<file path="src/rtl/prio_req_dispatch.sv">
// Four-source request collector with a lowest-index-first dispatcher feeding a
// single-entry valid/ready output slot, plus a saturating count of merged requests.
module prio_req_dispatch #(
  parameter int DROP_W = 8
) (
  input  logic              clk,
  input  logic              reset,
  input  logic [3:0]        req_in,
  input  logic              out_ready,
  output logic              out_valid,
  output logic [1:0]        out_pos,
  output logic [3:0]        pending,
  output logic              busy,
  output logic [DROP_W-1:0] drop_cnt
);

  localparam int SUM_W = DROP_W + 3;
  localparam logic [SUM_W-1:0] DROP_MAX = SUM_W'({DROP_W{1'b1}});

  typedef enum logic {
    EMPTY = 1'b0,
    FULL  = 1'b1
  } state_e;

  state_e            state_q, state_d;
  logic [3:0]        pending_q, pending_d;
  logic [1:0]        pos_q, pos_d;
  logic [DROP_W-1:0] drop_q, drop_d;

  logic              any_pend;
  logic [1:0]        sel;
  logic              load;
  logic [3:0]        load_mask;
  logic [3:0]        drop_bits;
  logic [2:0]        drop_inc;
  logic [SUM_W-1:0]  drop_sum;

  assign any_pend = |pending_q;

  // Scan from the lowest priority upward so the lowest set index wins.
  always_comb begin
    sel = 2'd0;
    for (int i = 3; i >= 0; i--) begin
      if (pending_q[i]) sel = 2'(i);
    end
  end

  // NOTE: every signal driven here gets a default first, so no path leaves it
  // unassigned and no latch is inferred.
  always_comb begin
    state_d = state_q;
    pos_d   = pos_q;
    load    = 1'b0;
    unique case (state_q)
      EMPTY: begin
        if (any_pend) begin
          load    = 1'b1;
          pos_d   = sel;
          state_d = FULL;
        end
      end
      FULL: begin
        if (out_ready) begin
          if (any_pend) begin
            load  = 1'b1;
            pos_d = sel;
          end else begin
            pos_d   = 2'd0;
            state_d = EMPTY;
          end
        end
      end
      default: begin
        pos_d   = 2'd0;
        state_d = EMPTY;
      end
    endcase
  end

  // A request landing on the bit being loaded is a fresh request, not a drop.
  always_comb begin
    load_mask = load ? (4'b0001 << sel) : 4'b0000;
    pending_d = (pending_q & ~load_mask) | req_in;
    drop_bits = req_in & pending_q & ~load_mask;
    drop_inc  = {2'b00, drop_bits[0]} + {2'b00, drop_bits[1]}
              + {2'b00, drop_bits[2]} + {2'b00, drop_bits[3]};
    drop_sum  = SUM_W'(drop_q) + SUM_W'(drop_inc);
    drop_d    = (drop_sum > DROP_MAX) ? {DROP_W{1'b1}} : drop_sum[DROP_W-1:0];
  end

  // NOTE: sequential state uses non-blocking assignments so every register
  // samples the pre-edge values regardless of statement order.
  always_ff @(posedge clk) begin
    if (reset) begin
      state_q   <= EMPTY;
      pending_q <= 4'b0000;
      pos_q     <= 2'd0;
      drop_q    <= '0;
    end else begin
      state_q   <= state_d;
      pending_q <= pending_d;
      pos_q     <= pos_d;
      drop_q    <= drop_d;
    end
  end

  assign out_valid = (state_q == FULL);
  assign out_pos   = pos_q;
  assign pending   = pending_q;
  assign busy      = any_pend | out_valid;
  assign drop_cnt  = drop_q;

endmodule
</file>
<file path="config.mk">
export PLATFORM = ihp-sg13g2
export DESIGN_NAME = prio_req_dispatch
export DESIGN_NICKNAME = d
export VERILOG_FILES = /design/src/rtl/prio_req_dispatch.sv
export SDC_FILE = /design/constraint.sdc
export NUM_CORES = 1
export LEC_CHECK = 0
export BUFFER_PORTS_ARGS = -buffer_cell sg13g2_buf_2
export CORE_MARGIN = 22
export CORE_UTILIZATION = 30
export CTS_CLUSTER_DIAMETER = 60
export DETAILED_ROUTE_END_ITERATION = 8
export GPL_ROUTABILITY_DRIVEN = 0
export PLACE_DENSITY = 0.58
export SYNTH_ARGS = -nofsm -noshare
export SYNTH_HDL_FRONTEND = slang
export SYNTH_SLANG_ARGS = --single-unit
</file>
<file path="constraint.sdc">
create_clock -name clk -period 2.9 [get_ports clk]
set_input_delay 0.145 -clock clk [delete_from_list [all_inputs] [get_ports clk]]
set_output_delay 0.145 -clock clk [all_outputs]
set_load 0.02 [all_outputs]
</file>
<file path="ihp-sg13g2_excerpts/config.mk">
# From ihp-sg13g2/config.mk (excerpt)
# The design's config.mk overrides what is set with ?=.
export DONT_USE_CELLS += \
sg13g2_lgcp_1 \
sg13g2_sighold \
sg13g2_slgcp_1 \
sg13g2_dfrbp_2
export MIN_ROUTING_LAYER    ?= Metal2
export MAX_ROUTING_LAYER    ?= Metal5
</file>
<file path="ihp-sg13g2_excerpts/tech.lef">
# From ihp-sg13g2/lef/sg13g2_tech.lef (excerpt)
LAYER Metal2
  TYPE ROUTING ;
  DIRECTION VERTICAL ;
  PITCH 0.48 ;
  WIDTH 0.20 ;
END Metal2
LAYER Metal3
  TYPE ROUTING ;
  DIRECTION HORIZONTAL ;
  PITCH 0.42 ;
  WIDTH 0.20 ;
END Metal3
LAYER Metal4
  TYPE ROUTING ;
  DIRECTION VERTICAL ;
  PITCH 0.48 ;
  WIDTH 0.20 ;
END Metal4
LAYER Metal5
  TYPE ROUTING ;
  DIRECTION HORIZONTAL ;
  PITCH 0.42 ;
  WIDTH 0.20 ;
END Metal5
# From ihp-sg13g2/lef/sg13g2_stdcell.lef (excerpt)
SITE CoreSite
  CLASS CORE ;
  SIZE 0.48 BY 3.78 ;
END CoreSite
</file>
<file path="ihp-sg13g2_excerpts/setRC.tcl">
# From ihp-sg13g2/setRC.tcl (excerpt)
# kohm/um and pF/um, for estimates until the routed wires are extracted.
set_layer_rc -layer Metal2 -resistance 2.53519E-03 -capacitance 1.69121E-04
set_layer_rc -layer Metal3 -resistance 1.54329E-03 -capacitance 1.82832E-04
set_layer_rc -layer Metal4 -resistance 6.31424E-04 -capacitance 1.66454E-04
set_layer_rc -layer Metal5 -resistance 6.84051E-04 -capacitance 8.57431E-05
set_wire_rc -signal -resistance 2.07259E-03 -capacitance 1.73072E-04
set_wire_rc -clock -resistance 2.48603E-03 -capacitance 1.44812E-04
</file>
<file path="ihp-sg13g2_excerpts/cells.lib">
/* Excerpt of the cell library that the flow read, with its values unchanged. It holds, for a
   selection of cell families, the type with the most instances after synthesis of the first run. It
   also covers part of the worst setup path after layout of the first run. Some of that path's arcs
   have their delay table, with only the index points near the path's slews and loads. Where several
   tables fit an arc's edges, the slowest sets its delay; tables that set no delay on this path are
   left out. Further tables are examples, with their first few index points only. Other cells,
   attributes and tables are omitted. */
/* ihp-sg13g2/lib/sg13g2_stdcell_typ_1p20V_25C.lib */
library (sg13g2_stdcell_typ_1p20V_25C) {
  delay_model : table_lookup;
  capacitive_load_unit (1,pf);
  leakage_power_unit : "1pW";
  time_unit : "1ns";
  voltage_unit : "1V";
  input_threshold_pct_fall : 50;
  input_threshold_pct_rise : 50;
  nom_temperature : 25;
  nom_voltage : 1.2;
  output_threshold_pct_fall : 50;
  output_threshold_pct_rise : 50;
  slew_lower_threshold_pct_fall : 20;
  slew_lower_threshold_pct_rise : 20;
  slew_upper_threshold_pct_fall : 80;
  slew_upper_threshold_pct_rise : 80;
  operating_conditions (sg13g2_stdcell_typ_1p20V_25C) {
    process : 1;
    temperature : 25;
    voltage : 1.2;
  }
  lu_table_template (TIMING_DELAY_7x7ds1) {
    variable_1 : input_net_transition;
    variable_2 : total_output_net_capacitance;
  }
  power_lut_template (passive_POWER_7x1ds1) {
    variable_1 : input_transition_time;
  }
  cell (sg13g2_a21oi_1) {
    area : 9.072;
    cell_leakage_power : 114.477;
    pin (Y) {
      direction : "output";
      function : "!((A1*A2)+B1)";
    }
    pin (A1) {
      direction : "input";
      capacitance : 0.00301392;
    }
    pin (A2) {
      direction : "input";
      capacitance : 0.00304949;
    }
    pin (B1) {
      direction : "input";
      capacitance : 0.00287829;
    }
  }
  cell (sg13g2_a221oi_1) {
    area : 14.5152;
    pin (Y) {
      direction : "output";
      function : "!((A1*A2)+(B1*B2)+C1)";
      timing () {
        related_pin : "A2";
        timing_sense : negative_unate;
        timing_type : combinational;
        when : "(A1 * B1 * !B2 * !C1)";
        cell_rise (TIMING_DELAY_7x7ds1) {
          index_1 ("0.0186, 0.0966, 0.174");
          index_2 ("0.001, 0.0234");
          values ( \
            "0.118621, 0.318279", \
            "0.148888, 0.349803", \
            "0.16945, 0.373222" \
          );
        }
      }
    }
    pin (A1) {
      direction : "input";
      capacitance : 0.00296655;
    }
    pin (A2) {
      direction : "input";
      capacitance : 0.00300247;
    }
    pin (B1) {
      direction : "input";
      capacitance : 0.00292453;
    }
    pin (B2) {
      direction : "input";
      capacitance : 0.00302059;
    }
    pin (C1) {
      direction : "input";
      capacitance : 0.0028559;
    }
  }
  cell (sg13g2_dfrbpq_1) {
    area : 48.9888;
    cell_leakage_power : 510.516;
    pin (Q) {
      direction : "output";
      function : "IQ";
    }
    pin (CLK) {
      direction : "input";
      capacitance : 0.00276968;
      internal_power () {
        rise_power (passive_POWER_7x1ds1) {
          index_1 ("0.0186, 0.0966");
          values ( \
            "0.0110468, 0.0106605" \
          );
        }
      }
    }
    pin (D) {
      direction : "input";
      capacitance : 0.00141962;
    }
    pin (RESET_B) {
      direction : "input";
      capacitance : 0.00508666;
    }
    ff (IQ,IQN) {
      clear : "RESET_B'";
      clocked_on : "CLK";
      next_state : "D";
    }
  }
  cell (sg13g2_mux2_1) {
    area : 18.144;
    pin (X) {
      direction : "output";
      function : "(!S*A0)+(S*A1)";
      timing () {
        related_pin : "S";
        timing_sense : negative_unate;
        timing_type : combinational;
        when : "(A0 * !A1)";
        cell_fall (TIMING_DELAY_7x7ds1) {
          index_1 ("0.0186, 0.0966");
          index_2 ("0.001, 0.0234");
          values ( \
            "0.138607, 0.204684", \
            "0.171992, 0.237997" \
          );
        }
      }
    }
    pin (A0) {
      direction : "input";
      capacitance : 0.00278055;
    }
    pin (A1) {
      direction : "input";
      capacitance : 0.00288461;
    }
    pin (S) {
      direction : "input";
      capacitance : 0.00505031;
    }
  }
  cell (sg13g2_nand2b_2) {
    area : 14.5152;
    pin (Y) {
      direction : "output";
      function : "!(!A_N*B)";
      timing () {
        related_pin : "B";
        timing_sense : negative_unate;
        timing_type : combinational;
        cell_fall (TIMING_DELAY_7x7ds1) {
          index_1 ("0.0186, 0.0966, 0.174");
          index_2 ("0.001, 0.0468");
          values ( \
            "0.0274965, 0.129096", \
            "0.0485484, 0.170376", \
            "0.0602434, 0.206255" \
          );
        }
      }
    }
    pin (A_N) {
      direction : "input";
      capacitance : 0.00219968;
    }
    pin (B) {
      direction : "input";
      capacitance : 0.00561566;
    }
  }
  cell (sg13g2_nor2_2) {
    area : 10.8864;
    pin (Y) {
      direction : "output";
      function : "!(A+B)";
      timing () {
        related_pin : "A";
        timing_sense : negative_unate;
        timing_type : combinational;
        cell_rise (TIMING_DELAY_7x7ds1) {
          index_1 ("0.0186, 0.0966");
          index_2 ("0.001, 0.0234, 0.039");
          values ( \
            "0.0393946, 0.106203, 0.15156", \
            "0.0627281, 0.136898, 0.183051" \
          );
        }
      }
    }
    pin (A) {
      direction : "input";
      capacitance : 0.00580332;
    }
    pin (B) {
      direction : "input";
      capacitance : 0.00560432;
    }
  }
  cell (sg13g2_nor3_1) {
    area : 9.072;
    cell_leakage_power : 95.0841;
    pin (Y) {
      direction : "output";
      function : "!(A+B+C)";
    }
    pin (A) {
      direction : "input";
      capacitance : 0.00301098;
    }
    pin (B) {
      direction : "input";
      capacitance : 0.00302226;
    }
    pin (C) {
      direction : "input";
      capacitance : 0.00289876;
    }
  }
  cell (sg13g2_o21ai_1) {
    area : 9.072;
    pin (Y) {
      direction : "output";
      function : "!((A1+A2)*B1)";
      timing () {
        related_pin : "A2";
        timing_sense : negative_unate;
        timing_type : combinational;
        cell_fall (TIMING_DELAY_7x7ds1) {
          index_1 ("0.174, 0.3294");
          index_2 ("0.001, 0.0234");
          values ( \
            "0.0752713, 0.197652", \
            "0.0903018, 0.244209" \
          );
        }
      }
    }
    pin (A1) {
      direction : "input";
      capacitance : 0.00337155;
    }
    pin (A2) {
      direction : "input";
      capacitance : 0.0033406;
    }
    pin (B1) {
      direction : "input";
      capacitance : 0.00320963;
    }
  }
  cell (sg13g2_xnor2_1) {
    area : 14.5152;
    pin (Y) {
      direction : "output";
      function : "!(A^B)";
      timing () {
        related_pin : "B";
        timing_sense : positive_unate;
        timing_type : combinational;
        when : "A";
        cell_fall (TIMING_DELAY_7x7ds1) {
          index_1 ("0.0186, 0.0966");
          index_2 ("0.001, 0.0234");
          values ( \
            "0.0719399, 0.16319", \
            "0.103958, 0.197621" \
          );
        }
      }
    }
    pin (A) {
      direction : "input";
      capacitance : 0.00562179;
    }
    pin (B) {
      direction : "input";
      capacitance : 0.00508831;
    }
  }
}
</file>
Use of the excerpt's cells after synthesis of the first run
- instances and area (library cell ; number ; area of all instances (um^2)):
    dfrbpq_1 ; 15 ; 734.8
    a21oi_1 ; 14 ; 127.0
    nor3_1 ; 11 ; 99.8
    a221oi_1 ; 5 ; 72.6
    o21ai_1 ; 5 ; 45.4
    xnor2_1 ; 4 ; 58.1
    mux2_1 ; 2 ; 36.3
    nor2_2 ; 2 ; 21.8
    nand2b_2 ; 1 ; 14.5
    types not in the excerpt (16) ; 56 ; 464.4
    total ; 115 ; 1674.6

Cell delays on the worst setup path of the routed design of the first run
Loads are pin plus wire capacitance. Wire resistance can move a delay away from a plain table lookup.
- path type: flip-flop to flip-flop
- launch clock arrival: 0.1882 ns
- arcs (library cell ; pins ; edge in and out ; wire delay to the input (ns) ; slew at the input (ns) ; output load (pF) ; arc delay (ns) ; arrival at the output (ns)):
    dfrbpq_1 ; CLK->Q ; rise->rise ; 0.0000 ; 0.0387 ; 0.0206 ; 0.2231 ; 0.4112
    nand2b_2 ; B->Y ; rise->fall ; 0.0004 ; 0.0910 ; 0.0100 ; 0.0706 ; 0.4822
    buf_1 ; A->X ; fall->fall ; 0.0001 ; 0.0526 ; 0.0292 ; 0.1354 ; 0.6178
    nor2_2 ; A->Y ; fall->rise ; 0.0003 ; 0.0962 ; 0.0159 ; 0.1118 ; 0.7299
    mux2_1 ; S->X ; rise->fall ; 0.0001 ; 0.0930 ; 0.0137 ; 0.2077 ; 0.9377
    xnor2_1 ; B->Y ; fall->fall ; 0.0002 ; 0.0664 ; 0.0162 ; 0.1542 ; 1.0921
    a221oi_1 ; B1->Y ; fall->rise ; 0.0002 ; 0.1144 ; 0.0211 ; 0.3104 ; 1.4026
    o21ai_1 ; A2->Y ; rise->fall ; 0.0002 ; 0.3176 ; 0.0038 ; 0.1077 ; 1.5106
    a221oi_1 ; A2->Y ; fall->rise ; 0.0000 ; 0.0680 ; 0.0019 ; 0.1456 ; 1.6562
- arrival time: 1.6562 ns
- required time: 2.9512 ns
- setup slack: 1.2950 ns

==> results.py, run 1 <==
metrics = {
    "clock_network": {
        "ctsHoldBuffers": 0,
        "cts_sinks": 15,
        "cts_setup_buffers": 0,
        "htree_levels": 2,
        "postCtsResizedCells": 0,
        "cts_max_path_buffers": 2,
        "clkTransAtPathRegs_ps": 40,
        "cts-buffers-inserted": 5,
        "cts_root_buffer": "buf_4",
        "insertion_delay_ps": 190,
        "cts_tree": "built",
    },
    "power_and_ir_drop": {
        "total_power_uw": 471,
        "p_seq_share_pct": 63.5,
        "powerDensity_nw_per_um2": 228,
        "clkPwrFrac_pct": 24.9,
        "p_leak_nw": 208,
        "p_comb_share_pct": 11.7,
        "sw_frac_of_total_pct": 19.8,
        "p_sw_uw": 93.2,
        "vdd_drop_max_mv": 0.859,
        "intPower_uw": 378,
    },
    "worst_setup_path": {
        "worstPathCellList": "nand2b_2 > buf_1 > nor2_2 > mux2_1 > xnor2_1 > a221oi_1 > o21ai_1 > a221oi_1",
        "critPathSlowestCell": "a221oi_1",
        "cp_common_cell": "a221oi_1",
        "critPathKind": "flip-flop to flip-flop",
        "crit_required_ps": 2950,
        "cp_max_fo": 7,
        "critPathCaptureType": "flip-flop",
        "critPathLaunchType": "flip-flop",
        "cp.arrival_ps": 1660,
        "slowest_delay_ps": 310,
    },
    "final_layout": {
        "area_growth_pct": 23.5,
        "layout_commonest_cell": "buf_2",
        "final_util_pct": 38.7,
        "instances_no_fill": 159,
        "n_antenna_cell": 0,
        "most-common-layout-cells": "buf_2 (22), dfrbpq_1 (15), tiehi (15)",
        "design_area_um2": 2070,
        "layout-drive-gt1-share_pct": 20.1,
        "layout.nets": 167,
    },
    "timing": {
        "rsz0062_at_grt": "no",
        "worst_clock_skew_ps": 5.75,
        "tightest_slew_ps": 318,
        "fmax_mhz": 623,
        "setup_viol_count_final": 0,
        "post-route-period-util_pct": 55.3,
        "tns_ps": 0,
        "whs_ps": 122,
        "final_hold_viol_count": 0,
        "drv_fanout": 0,
        "fin_ws_ps": 1300,
        "slew_headroom_pct": 87.3,
        "slew_viol_final": 0,
        "fin_crit_ps": 1600,
    },
    "floorplan": {
        "dieArea_um2": 14100,
        "dieWidth_um": 119,
        "num_rows": 19,
        "pin_count": 23,
        "die_y_um": 119,
        "coreArea_um2": 5340,
        "start_util_pct": 31.3,
        "tap_cells": 0,
    },
    "detailed_routing": {
        "dr_total_vias": 891,
        "drt_wl_total_mm": 3.21,
        "antenna_left": 0,
        "drc_errors": 0,
        "vias_per_cell": 5.60,
        "first_pass_iters": 3,
        "drtIter0Drc": 47,
        "wl_per_cell_um": 20.2,
    },
    "synth": {
        "yosysWarnings": 1,
        "netlist_area_um2": 1670,
        "synth.distinct_cells": 25,
        "synthCells": 115,
        "seq_area_frac_synth_pct": 43.9,
        "syn_area_per_cell_um2": 14.6,
        "ys_ff_latch": 15,
    },
    "global_route": {
        "grt_start_max_net_pins": 9,
        "grt_use_total_pct": 3.42,
        "grt_overflow_total": 0,
        "antenna_found_initial": 0,
        "grt_pass1_wl_mm": 5.19,
        "grt_pass1_vias": 921,
    },
    "run_status": {
        "status": "finished, final reports clean",
    },
    "placement": {
        "place_inst": 153,
        "portBuffers": 22,
        "hpwlAfterDp_mm": 2.62,
        "dpl-instance-area_um2": 1990,
        "dp_slack_ps": 1290,
    },
    "job": {
        "cap_violations": 0,
    },
    "hold_path": {
        "hold_class": "primary input to flip-flop",
    },
}
==> worst paths after layout <==
path / slack [ps] / endpoint / from / cells past startpoint
min: 120 / pending[3] / req_in[3] / 3
min reg2reg: 300 / out_pos[1] / out_pos[1] / 2
max: 1300 / drop_cnt[4] / out_valid / 8
max reg2reg: 1300 / drop_cnt[4] / out_valid / 8
==> sequential cells by signal (all words and copies together) (netlist names) <==
name	flops
drop_cnt	8
out_pos	2
out_valid	1
pending	4
==> logic make-up after synthesis <==
family                    count (synthesis)  synth area share [%]
AOI/OAI and AO/OA                        30                  19.1
xor gates and xnor gates                  4                  3.47
buffers and inverters                    12                  4.01
DFF                                      15                  43.9
muxes                                     2                  2.17
other                                     1                 0.433
and+or+nand+nor                          51                  27.0
==> layout make-up <==
cell class	instances	area, um^2
clock inverters	1	5.44
clock buffers	5	72.6
inverters	11	59.9
fillers	363	3270
repair buffers	25	221
tie cells	15	109
flip-flops and latches	15	735
multi-input cells	87	865
==> synth_stat cells <==
cell / n / area [um^2]
a22oi_1: 2 / 21.7
dfrbpq_1: 15 / 735
nand2b_2: 1 / 14.5
mux2_1: 2 / 36.3
nor2b_1: 2 / 18.1
nand3_1: 5 / 45.4
xnor2_1: 4 / 58.1
nand2b_1: 3 / 27.2
inv_1: 11 / 59.9
and2_1: 3 / 27.2
tiehi: 1 / 7.26
a21o_1: 3 / 38.1
nand2_1: 10 / 72.6
a221oi_1: 5 / 72.6
nor2_1: 6 / 43.5
buf_1: 1 / 7.26
nor2_2: 2 / 21.8
and3_1: 1 / 12.7
a21oi_1: 14 / 127
nor4_1: 2 / 21.8
or2_2: 1 / 10.9
nor3_1: 11 / 99.8
o21ai_1: 5 / 45.4
a21oi_2: 1 / 14.5
or2_1: 4 / 36.3
==> routing by layer <==
layer	vias up	GRT usage [%]	wire length [um]
Metal3	8	5.99	1580
Metal4	0	0	13
Metal2	396	7.90	1620
Metal5	-	0	0
Metal1	487	-	-
==> worst max-delay path, delay by kind of cell (launching register included) <==
family                 cells  cell delay (ps)
multiplexers               1              210
AO/OA/AOI/OAI              3              570
XOR/XNOR                   1              150
AND/OR/NAND/NOR            2              180
buffers and inverters      1              140
flip-flops                 1              220
==> power groups by stage <==
stage                     clock network (mW)  logic (mW)  registers [mW]
final                                  0.117      0.0550           0.299
after global routing                   0.132      0.0617           0.300
after CTS                              0.121      0.0557           0.299
after detailed placement                   0      0.0552           0.302
after global placement                     0      0.0550           0.302
after floorplan                            0      0.0304           0.306
(Power assumes the default switching activity.)
==> run 2: changes to the inputs <==
--- a/config.mk
+++ b/config.mk
@@ -11,7 +11,7 @@
 export CTS_CLUSTER_DIAMETER = 60
 export DETAILED_ROUTE_END_ITERATION = 8
 export GPL_ROUTABILITY_DRIVEN = 0
-export PLACE_DENSITY = 0.58
+export PLACE_DENSITY = 0.6
 export SYNTH_ARGS = -nofsm -noshare
 export SYNTH_HDL_FRONTEND = slang
 export SYNTH_SLANG_ARGS = --single-unit
==> constraint.sdc (replaced) <==
create_clock -name clk -period 1.4 [get_ports clk]
set_input_delay 0.07 -clock clk [delete_from_list [all_inputs] [get_ports clk]]
set_output_delay 0.07 -clock clk [all_outputs]
set_load 0.02 [all_outputs]
==> run 2 against run 1 <==
  * Critical path depth is the same
  * Cell area grew 9.9%
  * Sequential share of layout area shrank 3.0 points
  * Largest power group unchanged
  * Clock skew shrank 0.57 ps
==> results.py, run 2 (synthesized netlist as in run 1, its figures left out) <==
metrics = {
    "power_and_ir_drop": {
        "p_leak_nw": 198,
        "sw_frac_of_total_pct": 19.9,
        "powerDensity_nw_per_um2": 441,
        "p_sw_uw": 200,
        "clkPwrFrac_pct": 24.7,
        "p_comb_share_pct": 13.4,
        "intPower_uw": 803,
        "vdd_drop_max_mv": 2.82,
        "total_power_mw": 1.00,
        "p_seq_share_pct": 61.9,
    },
    "clock_network": {
        "cts_root_buffer": "buf_4",
        "htree_levels": 2,
        "cts_sinks": 15,
        "insertion_delay_ps": 190,
        "clkTransAtPathRegs_ps": 40,
        "cts-buffers-inserted": 5,
        "ctsHoldBuffers": 0,
        "cts_max_path_buffers": 2,
        "cts_tree": "built",
    },
    "worst_setup_path": {
        "slowest_delay_ps": 200,
        "crit_buf_inv": 1,
        "critPathSlowestCell": "dfrbpq_2",
        "crit_required_ps": 1460,
        "cp_max_fo": 6,
        "r2r_slack_ps": 40,
        "cp.arrival_ps": 1420,
        "critPathLaunchType": "flip-flop",
        "critPathCaptureType": "flip-flop",
        "critPathTopFamily": "compound AO/OA/AOI/OAI gates",
        "worstPathCellList": "nand2b_2 > nor2_2 > mux2_1 > xnor2_1 > a22oi_1 > buf_1 > a21o_1 > a21oi_1",
        "critPathKind": "flip-flop to flip-flop",
    },
    "hold_path": {
        "hold_class": "primary input to flip-flop",
    },
    "final_layout": {
        "layout_commonest_cell": "buf_2",
        "most-common-layout-cells": "buf_2 (24), buf_1 (20), tiehi (15)",
        "final_util_pct": 42.5,
        "design_area_um2": 2270,
        "layout.nets": 185,
        "n_antenna_cell": 0,
        "layout-drive-gt1-share_pct": 26.4,
        "area_growth_pct": 35.8,
        "instances_no_fill": 178,
        "largest_reg_flops": 8,
    },
    "timing": {
        "post-route-period-util_pct": 97.0,
        "drv_fanout": 0,
        "rsz0062_at_grt": "yes",
        "worst_clock_skew_ps": 5.18,
        "fmax_mhz": 736,
        "slew_viol_final": 0,
        "final_hold_viol_count": 0,
        "tns_ps": 0,
        "fin_crit_ps": 1360,
        "slew_headroom_pct": 91.8,
        "whs_ps": 52.9,
        "setup_viol_count_final": 0,
        "fin_ws_ps": 41.9,
        "tightest_slew_ps": 206,
    },
    "global_route": {
        "grt_pass1_wl_mm": 5.64,
        "antenna_found_initial": 0,
        "grt_pass1_vias": 933,
        "grt_overflow_total": 0,
        "grt_start_max_net_pins": 9,
        "grt_use_total_pct": 3.62,
    },
    "detailed_routing": {
        "first_pass_iters": 4,
        "wl_per_cell_um": 19.9,
        "antenna_left": 0,
        "drtIter0Drc": 56,
        "drc_errors": 0,
        "dr_total_vias": 973,
        "vias_per_cell": 5.47,
        "drt_wl_total_mm": 3.54,
    },
    "placement": {
        "portBuffers": 22,
        "dpl-instance-area_um2": 2030,
        "place_inst": 158,
        "hpwlAfterDp_mm": 2.68,
        "dp_slack_ps": 1.97,
    },
    "job": {
        "cap_violations": 0,
    },
    "floorplan": {
        "dieArea_um2": 14100,
        "dieWidth_um": 119,
        "num_rows": 19,
        "die_y_um": 119,
        "coreArea_um2": 5340,
        "start_util_pct": 31.3,
        "pin_count": 23,
        "tap_cells": 0,
    },
    "run_status": {
        "status": "finished, final reports clean",
    },
}
run 2: cell count changes in the layout (fill, tap and decap cells not counted), sizes merged:
| cell | delta |
|---|---|
| buf | +19 |
run 2: repair_timing:
item,in CTS,in global routing
setup endpoints to repair,1,8
setup buffers,1,12
resized for setup,0,13
pin swaps,1,12
run 2: layout make-up:
class	instances	area (um^2)
Clock buffer	6	79.8
Timing Repair Buffer	43	356
Tie cell	15	109
Inverter	11	59.9
Fill cell	351	3070
Clock inverter	1	5.44
Multi-Input combinational cell	87	924
Sequential cell	15	740
run 2: layer usage:
metal | part of all wire (%) | track usage [%] | vias up | wire, um
Metal1 | - | - | 523 | -
Metal2 | 57 | 9.73 | 428 | 2000
Metal3 | 40 | 5.32 | 22 | 1420
Metal4 | 3.3 | 0 | 0 | 116
Metal5 | 0 | 0 | - | 0
run 2: worst reg2reg max path, stage by stage (launching register included):
cell and delay, ps:
dfrbpq_2 200, nand2b_2 90, nor2_2 100, mux2_1 200
xnor2_1 120, a22oi_1 190, buf_1 120, a21o_1 130
a21oi_1 70
run 2: power groups by stage:
stage          clock network (mW)  registers (mW)  logic, mW
2_1_floorplan                   0           0.636     0.0629
3_3_place_gp                    0           0.625      0.119
3_5_place_dp                    0           0.626      0.119
4_1_cts                     0.258           0.620      0.121
5_1_grt                     0.276           0.623      0.152
6_report                    0.248           0.621      0.135
run 2: path summary, 6_finish.rpt:
path,from,end,depth (start not counted)
setup / recovery,out_valid,drop_cnt[0],8
hold reg to reg,out_pos[0],out_pos[0],2
setup reg to reg,out_valid,drop_cnt[0],8
hold / removal,req_in[3],pending[3],3
==> run 3: changes to the inputs <==
--- a/config.mk
+++ b/config.mk
@@ -12,6 +12,7 @@
 export DETAILED_ROUTE_END_ITERATION = 8
 export GPL_ROUTABILITY_DRIVEN = 0
 export PLACE_DENSITY = 0.6
+export RECOVER_POWER = 25
 export SYNTH_ARGS = -nofsm -noshare
 export SYNTH_HDL_FRONTEND = slang
 export SYNTH_SLANG_ARGS = --single-unit
==> run 3 against run 2 <==
  * Global-route usage is the same
  * Flip-flop and latch count is the same
  * Cell count is the same
  * Largest power group unchanged
  * Utilization shrank 0.14 points
  * Via count grew 1.1%
  * Register-to-register slack is essentially flat
  * Cell area shrank 0.32%
  * Worst hold slack is essentially flat
==> results.py, run 3 (synthesized netlist as in run 1, its figures left out) <==
metrics = {
    "run_status": {
        "status": "finished, final reports clean",
    },
    "worst_setup_path": {
        "critPathTopFamily": "compound AO/OA/AOI/OAI gates",
        "worstPathCellList": "nor2_2 > a21oi_1 > o21ai_1 > buf_1 > a21oi_2 > a22oi_1 > buf_1 > a21oi_2 > mux2_1",
        "cp_max_fo": 5,
        "cp-startpoint": "pending[0]",
        "critPathLaunchType": "flip-flop",
        "cp.arrival_ps": 1440,
        "critPathSlowestCell": "dfrbpq_2",
        "slowest_delay_ps": 210,
        "reg2reg_from": "pending[0]",
        "crit_buf_inv": 2,
        "critPathKind": "flip-flop to flip-flop",
        "crit_required_ps": 1470,
        "critPathCaptureType": "flip-flop",
    },
    "power_and_ir_drop": {
        "p_sw_uw": 200,
        "powerDensity_nw_per_um2": 442,
        "p_leak_nw": 198,
        "total_power_mw": 1.00,
        "sw_frac_of_total_pct": 19.9,
        "p_seq_share_pct": 62.0,
        "intPower_uw": 802,
        "clkPwrFrac_pct": 24.7,
        "vdd_drop_max_mv": 2.82,
        "p_comb_share_pct": 13.3,
    },
    "global_route": {
        "grt_start_max_net_pins": 9,
        "grt_use_total_pct": 3.62,
        "grt_overflow_total": 0,
        "antenna_found_initial": 0,
        "grt_pass1_vias": 933,
        "grt_pass1_wl_mm": 5.64,
    },
    "placement": {
        "place_inst": 158,
        "hpwlAfterDp_mm": 2.68,
        "dp_slack_ps": 1.97,
        "dpl-instance-area_um2": 2030,
        "portBuffers": 22,
    },
    "clock_network": {
        "insertion_delay_ps": 190,
        "cts_sinks": 15,
        "htree_levels": 2,
        "cts_root_buffer": "buf_4",
        "cts_max_path_buffers": 2,
        "clkTransAtPathRegs_ps": 40,
        "cts_tree": "built",
        "cts-buffers-inserted": 5,
    },
    "timing": {
        "tns_ps": 0,
        "slew_viol_final": 0,
        "fmax_mhz": 730,
        "worst_clock_skew_ps": 5.34,
        "setup_viol_count_final": 0,
        "rsz0062_at_grt": "yes",
        "final_hold_viol_count": 0,
        "whs_ps": 52.9,
        "fin_crit_ps": 1370,
        "fin_ws_ps": 29.3,
        "tightest_slew_ps": 204,
        "post-route-period-util_pct": 97.9,
        "drv_fanout": 0,
        "slew_headroom_pct": 91.9,
    },
    "final_layout": {
        "area_growth_pct": 35.3,
        "most-common-layout-cells": "buf_1 (24), buf_2 (20), tiehi (15)",
        "layout-drive-gt1-share_pct": 24.2,
        "largest_reg_flops": 8,
        "n_antenna_cell": 0,
        "design_area_um2": 2270,
        "fill_cells": 352,
        "layout.nets": 185,
        "instances_no_fill": 178,
        "layout_commonest_cell": "buf_1",
        "final_util_pct": 42.4,
    },
    "floorplan": {
        "num_rows": 19,
        "tap_cells": 0,
        "start_util_pct": 31.3,
        "die_y_um": 119,
        "coreArea_um2": 5340,
        "dieArea_um2": 14100,
        "pin_count": 23,
        "dieWidth_um": 119,
    },
    "detailed_routing": {
        "drtIter0Drc": 50,
        "drt_wl_total_mm": 3.54,
        "first_pass_iters": 7,
        "drc_errors": 0,
        "dr_total_vias": 984,
        "vias_per_cell": 5.53,
        "antenna_left": 0,
        "wl_per_cell_um": 19.9,
    },
    "job": {
        "cap_violations": 0,
    },
    "hold_path": {
        "hp-start": "req_in[3]",
        "hold_class": "primary input to flip-flop",
    },
}
## run 3: cell count changes in the layout (fill, tap and decap cells not counted)
cell / delta
buf_2: -4
buf_1: +4
## run 3: power groups by stage
stage	Sequential, mW	Combinational (mW)	Clock, mW
final	0.621	0.134	0.247
after global routing	0.623	0.151	0.276
after CTS	0.620	0.121	0.258
after detailed placement	0.626	0.119	0
after global placement	0.625	0.119	0
after floorplan	0.636	0.0629	0
## run 3: worst register-to-register path, stage delays in order, from the launching register on
cell      delay (ps)
dfrbpq_2         210
nor2_2           110
a21oi_1          120
o21ai_1          130
buf_1            120
a21oi_2           70
a22oi_1          180
buf_1            130
a21oi_2           60
mux2_1           130
## run 3: area by class of cell
type,instances,area [um^2],area share (%)
inverter,11,59.9,2.64
clock buffer,6,79.8,3.52
tie,15,109,4.80
timing repair buffer,43,348,15.4
clock inverter,1,5.44,0.240
sequential,15,740,32.7
multi-input combinational,87,924,40.8
## run 3: final timing paths
check                                    to  slack [ps]  cells past startpoint
worst max register to register  drop_cnt[5]          30                      9
worst max-delay path            drop_cnt[5]          30                      9
worst min-delay path             pending[3]          50                      3
worst min register to register   out_pos[0]         300                      2
## run 3: repair_timing
action / CTS / global route
pin swaps: 1 / 12
endpoints found under the setup margin: 1 / 8
gates resized for setup: 0 / 13
setup buffers: 1 / 12
hold buffers: 0 / 0
## run 3: routing by layer
metal   track usage [%]  routed length (um)
Metal3             5.32                1430
Metal5                0                   0
Metal4                0                 103
Metal2             9.73                2000
